File: config.mk
export PLATFORM = ihp-sg13g2
export DESIGN_NAME = piso_serializer
export DESIGN_NICKNAME = d
export VERILOG_FILES = /design/src/rtl/piso_serializer.sv
export SDC_FILE = /design/constraint.sdc
export NUM_CORES = 1
export LEC_CHECK = 0
export ABC_AREA = 1
export BUFFER_PORTS_ARGS = -buffer_cell sg13g2_buf_2
export CORE_MARGIN = 20
export CORE_UTILIZATION = 30
export CTS_CLUSTER_DIAMETER = 150
export CTS_CLUSTER_SIZE = 5
export DETAILED_ROUTE_END_ITERATION = 16
export REMOVE_ABC_BUFFERS = 1
export SLEW_MARGIN = 15
export SYNTH_ARGS = -nofsm -noshare
export SYNTH_HDL_FRONTEND = slang
export SYNTH_SLANG_ARGS = --single-unit
export TNS_END_PERCENT = 100
File: constraint.sdc
create_clock -name clk -period 1.37 [get_ports clk]
set_input_delay 0.137 -clock clk [delete_from_list [all_inputs] [get_ports clk]]
set_output_delay 0.137 -clock clk [all_outputs]
set_load 0.02 [all_outputs]
File: src/rtl/piso_serializer.sv
// Parallel-in/serial-out stage: accepts WIDTH-bit words over valid/ready and
// emits one registered bit per clock, with a one-word holding register for gapless streaming.
module piso_serializer #(
    parameter int unsigned WIDTH     = 8,
    parameter bit          MSB_FIRST = 1'b1,
    parameter bit          IDLE_BIT  = 1'b0
) (
    input  logic             clk,
    input  logic             reset_n,
    input  logic             in_valid,
    input  logic [WIDTH-1:0] in_data,
    output logic             in_ready,
    output logic             xout,
    output logic             xout_valid,
    output logic             last,
    output logic             busy
);

    localparam int unsigned CW = $clog2(WIDTH);

    typedef enum logic {
        ST_IDLE  = 1'b0,
        ST_SHIFT = 1'b1
    } state_e;

    state_e           state_q, state_d;
    logic [WIDTH-1:0] sh_q, sh_d;
    logic [WIDTH-1:0] hold_q, hold_d;
    logic [CW-1:0]    cnt_q, cnt_d;
    logic             hold_full_q, hold_full_d;
    logic             xout_q, xout_d;
    logic             xout_valid_q, xout_valid_d;
    logic             last_q, last_d;
    logic             in_ready_q, in_ready_d;
    logic             busy_q, busy_d;
    logic             xfer;

    // Bit that leaves first from a word, and the word with that bit removed.
    function automatic logic first_bit(input logic [WIDTH-1:0] w);
        return MSB_FIRST ? w[WIDTH-1] : w[0];
    endfunction

    function automatic logic [WIDTH-1:0] drop_bit(input logic [WIDTH-1:0] w);
        return MSB_FIRST ? (w << 1) : (w >> 1);
    endfunction

    assign xfer = in_valid && in_ready_q;

    always_comb begin
        state_d      = state_q;
        sh_d         = sh_q;
        hold_d       = hold_q;
        cnt_d        = cnt_q;
        hold_full_d  = hold_full_q;
        xout_d       = xout_q;
        xout_valid_d = xout_valid_q;
        last_d       = last_q;

        if (state_q == ST_IDLE) begin
            if (xfer) begin
                xout_d       = first_bit(in_data);
                sh_d         = drop_bit(in_data);
                cnt_d        = CW'(WIDTH - 1);
                xout_valid_d = 1'b1;
                last_d       = 1'b0;
                state_d      = ST_SHIFT;
            end else begin
                xout_d       = IDLE_BIT;
                xout_valid_d = 1'b0;
                last_d       = 1'b0;
            end
        end else if (cnt_q != '0) begin
            xout_d = first_bit(sh_q);
            sh_d   = drop_bit(sh_q);
            cnt_d  = cnt_q - CW'(1);
            last_d = (cnt_q == CW'(1));
            if (xfer) begin
                hold_d      = in_data;
                hold_full_d = 1'b1;
            end
        end else if (hold_full_q) begin
            // Final bit shown; the held word follows with no gap.
            xout_d       = first_bit(hold_q);
            sh_d         = drop_bit(hold_q);
            cnt_d        = CW'(WIDTH - 1);
            xout_valid_d = 1'b1;
            last_d       = 1'b0;
            hold_full_d  = 1'b0;
        end else if (xfer) begin
            xout_d       = first_bit(in_data);
            sh_d         = drop_bit(in_data);
            cnt_d        = CW'(WIDTH - 1);
            xout_valid_d = 1'b1;
            last_d       = 1'b0;
        end else begin
            xout_d       = IDLE_BIT;
            xout_valid_d = 1'b0;
            last_d       = 1'b0;
            state_d      = ST_IDLE;
        end

        in_ready_d = !hold_full_d;
        busy_d     = (state_d == ST_SHIFT) || hold_full_d;
    end

    always_ff @(posedge clk or negedge reset_n) begin
        if (!reset_n) begin
            state_q      <= ST_IDLE;
            sh_q         <= '0;
            hold_q       <= '0;
            cnt_q        <= '0;
            hold_full_q  <= 1'b0;
            xout_q       <= IDLE_BIT;
            xout_valid_q <= 1'b0;
            last_q       <= 1'b0;
            in_ready_q   <= 1'b1;
            busy_q       <= 1'b0;
        end else begin
            state_q      <= state_d;
            sh_q         <= sh_d;
            hold_q       <= hold_d;
            cnt_q        <= cnt_d;
            hold_full_q  <= hold_full_d;
            xout_q       <= xout_d;
            xout_valid_q <= xout_valid_d;
            last_q       <= last_d;
            in_ready_q   <= in_ready_d;
            busy_q       <= busy_d;
        end
    end

    assign in_ready   = in_ready_q;
    assign xout       = xout_q;
    assign xout_valid = xout_valid_q;
    assign last       = last_q;
    assign busy       = busy_q;

endmodule

=== Word level (Yosys, flattened, before mapping) ===
Index checks and enable logic that the tools add are counted.

* ROM bits: 0
* Word-level logic and storage cells: 41
* Bits in registers: 26
* Memories: 0
* Memory bits (writable): 0
* Bits in latches: 0

* Multipliers: 0
* Bitwise logic cells: 0
* Multiplexer cells: 23
* Shift operators: 0
* Equality and inequality tests: 2
* Reductions and logical operators: 5
* Add/subtract/negate cells: 1
* Order comparisons: 0
* Div/mod/pow operators: 0

{| class="wikitable"
|+ Operators by type and width
! operator !! number
|-
| $mux 8 || 4
|-
| $mux 1 || 15
|-
| $mux 3 || 4
|-
| $eq 3x1->1 const B || 1
|-
| $reduce_and 3->1 || 1
|-
| $reduce_bool 3->1 || 1
|-
| $sub 3x1->3 const B || 1
|-
| $ne 2x2->1 const B || 1
|-
| $logic_and 1x1->1 || 1
|-
| $logic_not 1->1 || 1
|-
| $logic_or 1x1->1 || 1
|}

=== Depth between registers and ports, before layout ===
Gate-level depths: netlist of run 1.

* Depth in word-level cells: 6
* Mapped depth: 7

=== Worst setup path before layout of run 1 ===
OpenSTA, ideal clock, no wires.

* Kind: register to register
* Start: reg cnt_q[2]
* End: reg hold_q[0]
* Stages on the path, launching flop included: 8
* Setup slack: 0.536 ns
* Clock period less this slack: 0.834 ns
* Required time: 1.244 ns
* Path buffers: 1
* Arrival time: 0.708 ns
* Library setup time: 0.126 ns
* Cells stage by stage: dfrbpq_1 inv_8 nand2_2 nand2_2 nor2_2 buf_8 nand2_2 o21ai_1

* Longest elaborated chain between the ends: 2

{| class="wikitable"
|+ RTL lines
! what !! RTL line !! RTL
|-
| from (decl) || 29 || <nowiki>logic [CW-1:0] cnt_q, cnt_d;</nowiki>
|-
| from (signal assigned) || 122 || <nowiki>cnt_q <= cnt_d;</nowiki>
|-
| $reduce_bool 3->1 || 72 || <nowiki>end else if (cnt_q != '0) begin</nowiki>
|-
| $reduce_and 3->1 (no source line) || - ||
|-
| to (signal assigned) || 121 || <nowiki>hold_q <= hold_d;</nowiki>
|-
| to (decl) || 28 || <nowiki>logic [WIDTH-1:0] hold_q, hold_d;</nowiki>
|}

Every way passes these cells.
A chain may end at the register's enable or synchronous reset.

=== Worst setup path after layout of run 1 ===
* Start: reg cnt_q[2]
* End: reg hold_q[4]

Same word-level chain as after synthesis.

==> run_results.csv, run 1 <==
group,metric,value,unit
run_status,status,"finished, final reports clean",
critical_path,worst_path_most_repeated_cell,"nand2_2",
drt,drcViolationCount,0,
cts,clock_path_buffers,2,
yosys,synth_seq_area_share,0.574,
critical_path,path_max_fanout,8,
critical_path,cp.required,1430,ps
power,peakVddDrop,12200,uV
timing,worst_pin_slew,220,ps
job,cap_violations,0,
critical_path,start_kind,"flop",
floorplan,placementRows,22,
worst_hold_path,hp-class,"in2reg",
global_routing,grt_max_degree,9,
critical_path,path_cells,"inv_8, nand2_2, nand2_2, nor2_2, buf_1, nand2_1, o21ai_1",
critical_path,critPathKind,"reg2reg",
floorplan,die_y,126,um
placed_design,gp_congestion,0.475,
power,powerDensity,1140,nW/um^2
yosys,synth_area_leaders,"dfrbpq_1 (57%), nand2_1 (13%), o21ai_1 (5.7%)",
yosys,netlist_instances,143,
cts,htree_levels,2,
timing,setup_viol_count_final,0,
cts,postCtsSetupBuffers,0,
critical_path,cpMaxStageDelayCell,"dfrbpq_1",
yosys,ys_seq_elements,26,
yosys,synthDistinctLibCells,17,
timing,fin_skew,5.31,ps
cells_and_area,num_antenna_cells,0,
cells_and_area,drive_gt1_frac,0.188,
cts,clock-sinks,26,
timing,hold_viol_final,0,
yosys,avgSynthCellArea,15.5,um^2
timing,setup_tns,0,ps
cts,cts_root_buf,"buf_4",
cells_and_area,syn2layout_area_growth,10.7,%
drt,vias,934,
cts,cts_tree,"built",
timing,slew_headroom,0.912,
yosys,yosys_warnings,1,
floorplan,boundaryPins,16,
critical_path,critical-path-max-stage-delay,260,ps
placed_design,numPortBuffers,15,
global_routing,track_usage,0.0314,
cts,insertion_delay,200,ps
global_routing,grt.overflow.total,0,
cells_and_area,nets,181,
drt,wire_per_inst,20.1,um
critical_path,endpoint_kind,"flop",
critical_path,arrival,1060,ps
drt,routed_via_density,5.49,
yosys,synth_area,2220,um^2
placed_design,dp_hpwl,2660,um
timing,clock.fmax,1010,MHz
drt,ant_nets,0,
timing,fanout_violations,0,
power,p_total,2.80,mW
timing,fin_crit_sh,0.726,
drt,drtIter0Drc,28,
cts,cts_made_buffers,5,
yosys,yosysTopAreaCell,"dfrbpq_1",
timing,slew_violations,0,
cts,clk_pin_slew,50,ps
critical_path,path_buf_inv,2,
floorplan,core-area,7110,um^2
timing,rsz0062_at_grt,"false",
drt,drt-total-wl,3420,um
floorplan,die_area,15900,um^2
drt,drt_first_pass_iters,4,
global_routing,grt_pass1_vias,959,
global_routing,antenna_found_initial,0,
global_routing,grt_first_pass_wirelength,5570,um
cts,hold_buffers,0,
yosys,yosysTopAreaCellShare,0.574,
floorplan,die_w,126,um
timing,period_minus_slack,995,ps
floorplan,initial_core_util,0.313,
cts,cts_resized,0,
power,p_leak,297,nW
floorplan,tapCellCount,0,
critical_path,crit_family,"simple AND/OR/NAND/NOR gates",
-- power breakdown --
part,internal [mW],switching [mW],total (mW)
Clock,0.139,0.161,0.301
Sequential,1.51,0.111,1.63
Combinational,0.312,0.560,0.872
Total,1.97,0.832,2.80
-- state kept, by name, summed over array words and instances, names as in the netlist --
register	cells
busy	1
cnt_q	3
hold_full_q	1
hold_q	8
in_ready	1
last	1
sh_q	8
state_q	1
xout	1
xout_valid	1
-- final timing paths --
kind / startpoint / endpoint / slack (ps) / cells past startpoint
worst min register to register: sh_q[0] / sh_q[0] / 280 / 1
max in group asynchronous: reset_n / xout_valid / 900 / 2
min in group asynchronous: reset_n / sh_q[6] / 170 / 1
worst max register to register: cnt_q[2] / hold_q[4] / 380 / 7
worst min-delay path: in_data[5] / hold_q[5] / 110 / 3
worst max-delay path: cnt_q[2] / hold_q[4] / 380 / 7
-- synth_stat cells (all sizes together) --
library cell,number
a21oi,7
a22oi,1
buf,2
dfrbpq,26
inv,18
nand2,47
nand2b,1
nand3,5
nor2,20
nor2b,1
nor4,1
o21ai,14
-- cells by family after synthesis --
group	after synthesis	share of synthesized area
AND/OR/NAND/NOR	75	0.269
flip-flops	26	0.574
AO/OA/AOI/OAI	22	0.0931
buffers and inverters	20	0.0645
-- layer usage --
| layer | wire length [um] | vias to the layer above | GRT usage |
|---|---|---|---|
| Metal1 | - | 519 | - |
| Metal2 | 1800 | 411 | 0.0775 |
| Metal3 | 1600 | 4 | 0.0514 |
| Metal4 | 14 | 0 | 0 |
| Metal5 | 0 | - | 0 |
-- layout by cell type, fill, tap and decap left out, drive strengths merged --
master / instances
a22oi: 1
buf: 27
nor2b: 1
dfrbpq: 26
nor2: 20
nand2b: 1
nand2: 47
nor4: 1
o21ai: 14
nand3: 5
inv: 20
a21oi: 7
-- through the flow --
step | instances | setup slack [ps] | util | hold slack [ps] | area (um^2)
after floorplan | 141 | 497 | - | 230 | 2190
after global placement | 163 | 394 | 0.334 | 270 | 2380
after detailed placement | 163 | 392 | 0.334 | 270 | 2380
after CTS | 170 | 374 | 0.346 | 104 | 2460
after global routing | 170 | 288 | 0.346 | 102 | 2460
final | 170 | 375 | 0.346 | 106 | 2460
-- tightest hold or removal path, delay by kind of cell --
kind | cells | cell delay, ps
buf+inv | 1 | 60
simple gates | 1 | 40
compound gates | 1 | 40
-- cell type report --
class / instances / area, um^2
Sequential cell: 26 / 1270
Clock inverter: 2 / 10.9
Multi-Input combinational cell: 97 / 804
Fill cell: 481 / 4650
Clock buffer: 5 / 72.6
Inverter: 18 / 111
Timing Repair Buffer: 22 / 187
Power figures use the tool's default switching activity.
==> inputs of run 2 (changes only) <==
Clock period 1.37 ns to 0.9 ns, I/O delays scaled along.
==> run_results.csv, run 2 (synthesis gave the netlist of run 1 again) <==
group,metric,value,unit
run_status,status,"finished, final reports clean",
worst_hold_path,hp-class,"in2reg",
power,p_clk_frac,0.102,
cts,cts_made_buffers,5,
timing,slew_headroom,0.906,
drt,drt_first_pass_iters,4,
global_routing,grt.overflow.total,0,
floorplan,boundaryPins,16,
power,power_switching,1.33,mW
critical_path,path_cells,"nor2_2, nand2_2, nand2_2, nor2_2, buf_4, nand2_1, o21ai_1",
timing,fin_crit_sh,0.914,
timing,clock.fmax,1220,MHz
critical_path,path_max_fanout,8,
critical_path,endpoint_kind,"flop",
power,switching_share,0.300,
cells_and_area,top_regs,"hold_q: 8 flops, sh_q: 8 flops, cnt_q: 3 flops",
drt,drt-total-wl,3710,um
timing,hold_viol_final,0,
timing,setup_viol_count_final,0,
cells_and_area,nets,190,
cts,cts_root_buf,"buf_4",
global_routing,track_usage,0.0348,
floorplan,core-area,7110,um^2
timing,worst_pin_slew,235,ps
timing,whs,60.9,ps
floorplan,initial_core_util,0.313,
timing,rsz0062_at_grt,"true",
placed_design,dp.cells,171,
placed_design,dp_slack,21.4,ps
floorplan,placementRows,22,
job,cap_violations,0,
cts,clk_pin_slew,50,ps
timing,fin_skew,1.23,ps
power,p_comb_frac,0.334,
cells_and_area,fin_cells,179,
placed_design,placed_cell_area,2440,um^2
cts,insertion_delay,200,ps
drt,drcViolationCount,0,
timing,finalWorstSetupSlack,77.4,ps
placed_design,gp_congestion,0.483,
timing,period_minus_slack,823,ps
critical_path,start_kind,"flop",
global_routing,grt_max_degree,9,
placed_design,numPortBuffers,15,
floorplan,die_w,126,um
power,p_int,3.09,mW
cells_and_area,final_area,2550,um^2
critical_path,cpMaxStageDelayCell,"dfrbpq_1",
critical_path,critical-path-max-stage-delay,220,ps
drt,top_layer_used,"Metal4",
cts,clock_path_buffers,2,
critical_path,cp.required,970,ps
global_routing,antenna_found_initial,0,
cells_and_area,drive_gt1_frac,0.229,
cells_and_area,final_cell_mix,"nand2_1 (39), dfrbpq_1 (23), inv_1 (18), nor2_1 (17), buf_2 (17)",
drt,routed_via_density,5.45,
cts,htree_levels,2,
power,peakVddDrop,14200,uV
drt,routed-wl-metal3,1630,um
global_routing,grt_first_pass_wirelength,6030,um
cts,cts_tree,"built",
drt,vias,976,
cells_and_area,layout_commonest_cell,"nand2_1",
critical_path,critPathKind,"reg2reg",
power,seqPwrFrac,0.564,
floorplan,die_y,126,um
drt,wl_metal4,32,um
drt,drtIter0Drc,36,
power,powerDensity,1730,nW/um^2
drt,wire_per_inst,20.7,um
drt,wl_metal2,2040,um
cells_and_area,syn2layout_area_growth,15.0,%
timing,fanout_violations,0,
power,p_leak,292,nW
timing,slew_violations,0,
critical_path,arrival,890,ps
floorplan,tapCellCount,0,
placed_design,dp_hpwl,2860,um
floorplan,die_area,15900,um^2
cts,clock-sinks,26,
cells_and_area,num_antenna_cells,0,
drt,ant_nets,0,
global_routing,grt_pass1_vias,1000,
==> run 2: stage by stage <==
stage | power (mW) | utilization | setup TNS [ps]
after detailed placement | 3.94 | 0.343 | 0
after CTS | 4.39 | 0.355 | 0
after global routing | 4.72 | 0.359 | -13.0
final | 4.42 | 0.359 | 0
after floorplan | 3.43 | - | 0
after global placement | 3.90 | 0.343 | 0
==> run 2: power by group through the flow <==
stage / Combinational, mW / Clock, mW / Sequential [mW]
finish: 1.47 / 0.451 / 2.49
global route: 1.69 / 0.500 / 2.53
CTS: 1.45 / 0.465 / 2.48
detailed placement: 1.44 / 0 / 2.51
global placement: 1.41 / 0 / 2.49
floorplan: 0.917 / 0 / 2.51
==> run 2: final timing paths <==
path	startpoint	end	slack, ps	cells past startpoint
setup / recovery	cnt_q[0]	hold_q[1]	80	7
hold / removal	in_data[0]	hold_q[0]	60	3
setup reg to reg	cnt_q[0]	hold_q[1]	80	7
hold reg to reg	sh_q[0]	sh_q[0]	280	1
max in group asynchronous	reset_n	in_ready	470	2
min in group asynchronous	reset_n	sh_q[2]	130	1
==> run 2: worst max-delay path, delay by kind of cell (launching register included) <==
| kind | cells | cell delay (ps) |
|---|---|---|
| buffers and inverters | 1 | 130 |
| AND/OR/NAND/NOR | 5 | 290 |
| AO/OA/AOI/OAI | 1 | 50 |
| flip-flops | 1 | 220 |
==> run 2: timing repair <==
action | 4_1_cts | 5_1_grt
setup buffers | 0 | 1
endpoints found under the setup margin | 0 | 12
hold buffers | 0 | 0
gates resized for setup | 0 | 9
==> run 2: area by class of cell <==
class	instances	area, um^2
clock inverter	2	10.9
fill	481	4550
timing repair buffer	31	270
clock buffer	5	72.6
sequential	26	1280
inverter	18	112
multi-input combinational	97	807
==> run 2: routing by layer <==
metal	up-vias	GRT usage
Metal5	-	0
Metal2	425	0.0898
Metal4	0	0
Metal1	541	-
Metal3	10	0.0539
==> inputs of run 3 (changes only) <==
Settings changed: ABC_AREA 1 to unset, CTS_CLUSTER_SIZE 5 to unset.
==> run_results.csv, run 3 <==
group,metric,value,unit
yosys,synth_area,2150,um^2
placed_design,gp_congestion,0.495,
floorplan,core-area,6670,um^2
power,p_leak,268,nW
critical_path,reg2reg_to,"hold_q[5]",
drt,routed_via_density,6.12,
drt,drt-total-wl,3840,um
cells_and_area,top_regs,"hold_q: 8 flops, sh_q: 8 flops, cnt_q: 3 flops",
drt,drt_first_pass_iters,4,
critical_path,startpoint,"in_ready",
drt,wire_per_inst,24.6,um
cells_and_area,layout_commonest_cell,"buf_2",
placed_design,numPortBuffers,15,
critical_path,path_max_fanout,8,
drt,ant_nets,0,
floorplan,boundaryPins,16,
floorplan,placementRows,21,
cells_and_area,syn2layout_area_growth,21.0,%
drt,drtIter0Drc,59,
timing,clock.fmax,1130,MHz
yosys,synthSimpleGateAreaFrac,0.155,
timing,worst_pin_slew,183,ps
yosys,yosys-top-cells-count,"dfrbpq_1 (26), o21ai_1 (16), nor2b_1 (11)",
job,cap_violations,0,
yosys,ys_seq_elements,26,
yosys,synth_xor_area_frac,0,
cts,clk_pin_slew,50,ps
power,p_comb_frac,0.337,
drt,vias,955,
cts,insertion_delay,200,ps
timing,fin_crit_sh,0.981,
yosys,synth_comb_area_leader,"simple AND/OR/NAND/NOR gates",
cells_and_area,drive_gt1_frac,0.263,
global_routing,grt_first_pass_wirelength,5870,um
critical_path,regToRegSetupSlack,20,ps
drt,top_layer_used,"Metal4",
yosys,avgSynthCellArea,19.7,um^2
run_status,status,"finished, final reports clean",
yosys,yosysTopAreaCell,"dfrbpq_1",
global_routing,grt_pass1_vias,960,
yosys,muxShareOfSynthArea,0.0676,
critical_path,crit_end,"hold_q[5]",
global_routing,track_usage,0.0347,
timing,rsz0062_at_grt,"true",
global_routing,grt.overflow.total,0,
yosys,synth_area_leaders,"dfrbpq_1 (59%), mux2_1 (6.8%), o21ai_1 (6.8%)",
cts,cts_root_buf,"buf_4",
drt,wl_metal2,1940,um
worst_hold_path,min_path_cells,2,
yosys,synth_flop_cell,"dfrbpq_1",
timing,whs,90.6,ps
timing,slew_headroom,0.927,
yosys,synth_seq_area_share,0.593,
cells_and_area,final_cell_mix,"buf_2 (24), dfrbpq_1 (23), buf_1 (20), o21ai_1 (16), nor2b_1 (11)",
critical_path,cp.required,980,ps
cts,cts_made_buffers,5,
cts,clock-sinks,26,
timing,setup_viol_count_final,0,
timing,period_minus_slack,883,ps
yosys,synthDistinctLibCells,21,
power,seqPwrFrac,0.559,
critical_path,start_kind,"flop",
floorplan,initial_core_util,0.322,
cells_and_area,num_antenna_cells,0,
yosys,synth_compound_area_frac,0.148,
critical_path,r2r_cells,5,
cells_and_area,nets,167,
yosys,netlist_instances,109,
power,switching_share,0.265,
power,p_clk_frac,0.104,
drt,drcViolationCount,0,
critical_path,arrival,960,ps
cts,clock_path_buffers,2,
worst_hold_path,hp-class,"in2reg",
floorplan,die_y,125,um
power,powerDensity,1670,nW/um^2
yosys,yosysMostFrequentCell,"dfrbpq_1",
drt,routed-wl-metal3,1820,um
power,peakVddDrop,17200,uV
cts,cts_tree,"built",
timing,hold_viol_final,0,
cells_and_area,fin_cells,156,
cells_and_area,finish.utilization,0.390,
yosys,yosysTopAreaCellShare,0.593,
floorplan,die_area,15500,um^2
timing,fin_skew,6.19,ps
global_routing,antenna_found_initial,0,
floorplan,die_w,125,um
global_routing,grt_max_degree,9,
critical_path,reg2reg_from,"in_ready",
timing,setup_tns,0,ps
timing,slew_violations,0,
power,p_int,3.19,mW
timing,fanout_violations,0,
yosys,yosys_warnings,1,
critical_path,critPathKind,"reg2reg",
cts,htree_levels,2,
placed_design,dp.cells,138,
floorplan,tapCellCount,0,
power,power_switching,1.15,mW
critical_path,endpoint_kind,"flop",
placed_design,dp_hpwl,2840,um
drt,wl_metal4,78,um
## run 3: cell count changes in the layout (fill, tap and decap cells not counted), sizes merged, moves of 8 or more
cell / previous run / this run
a221oi: 0 / 8
buf: 36 / 51
inv: 20 / 5
mux2: 0 / 8
nand2: 47 / 10
nor2: 20 / 0
nor2b: 1 / 13
## run 3: worst max-delay path: stages, from the launching register on
cell	delay [ps]
dfrbpq_2	190
nor2b_2	150
buf_1	120
nand2_2	60
buf_2	110
mux2_1	130
## run 3: per-stage QoR
step	setup slack, ps	power [mW]	cell area [um^2]
after floorplan	-167	3.26	2080
after global placement	39.7	3.68	2370
after detailed placement	-12.5	3.74	2370
after CTS	2.56	4.20	2470
after global routing	-24.6	4.56	2600
final	16.9	4.33	2600
## run 3: power groups by stage
stage	Clock, mW	Combinational (mW)	Sequential, mW
after global routing	0.501	1.60	2.46
after floorplan	0	0.770	2.49
after global placement	0	1.25	2.43
final	0.452	1.46	2.42
after detailed placement	0	1.31	2.43
after CTS	0.466	1.32	2.42
## run 3: cells by family (layout without fill, tap and decap cells)
family,Yosys count,after routing
mux,8,8
compound gates,30,30
buf+inv,9,56
flops,26,26
simple gates,36,36
## run 3: worst min path at each step
stage	from	to	slack [ps]
CTS	in_data[4]	hold_q[4]	90
global route	in_data[4]	hold_q[4]	80
detailed placement	sh_q[0]	sh_q[0]	270
global placement	sh_q[0]	sh_q[0]	270
floorplan	reset_n	busy	190
finish	in_data[4]	hold_q[4]	90
## run 3: metal layers
| layer | vias up | global-route usage |
|---|---|---|
| Metal2 | 435 | 0.0804 |
| Metal3 | 14 | 0.0608 |
| Metal4 | 0 | 0 |
| Metal5 | - | 0 |
| Metal1 | 506 | - |
## run 3: layout make-up
| type | count | area [um^2] |
|---|---|---|
| Clock inverter | 2 | 10.9 |
| Sequential cell | 26 | 1280 |
| Clock buffer | 5 | 72.6 |
| Inverter | 3 | 16.3 |
| Timing Repair Buffer | 46 | 401 |
| Fill cell | 413 | 4070 |
| Multi-Input combinational cell | 74 | 818 |
## run 3: timing repair
action,CTS,global route
hold buffers,0,0
cloned,0,0
resized for setup,3,9
endpoints found under the setup margin,1,18
pin swaps,0,5
setup buffers,0,11
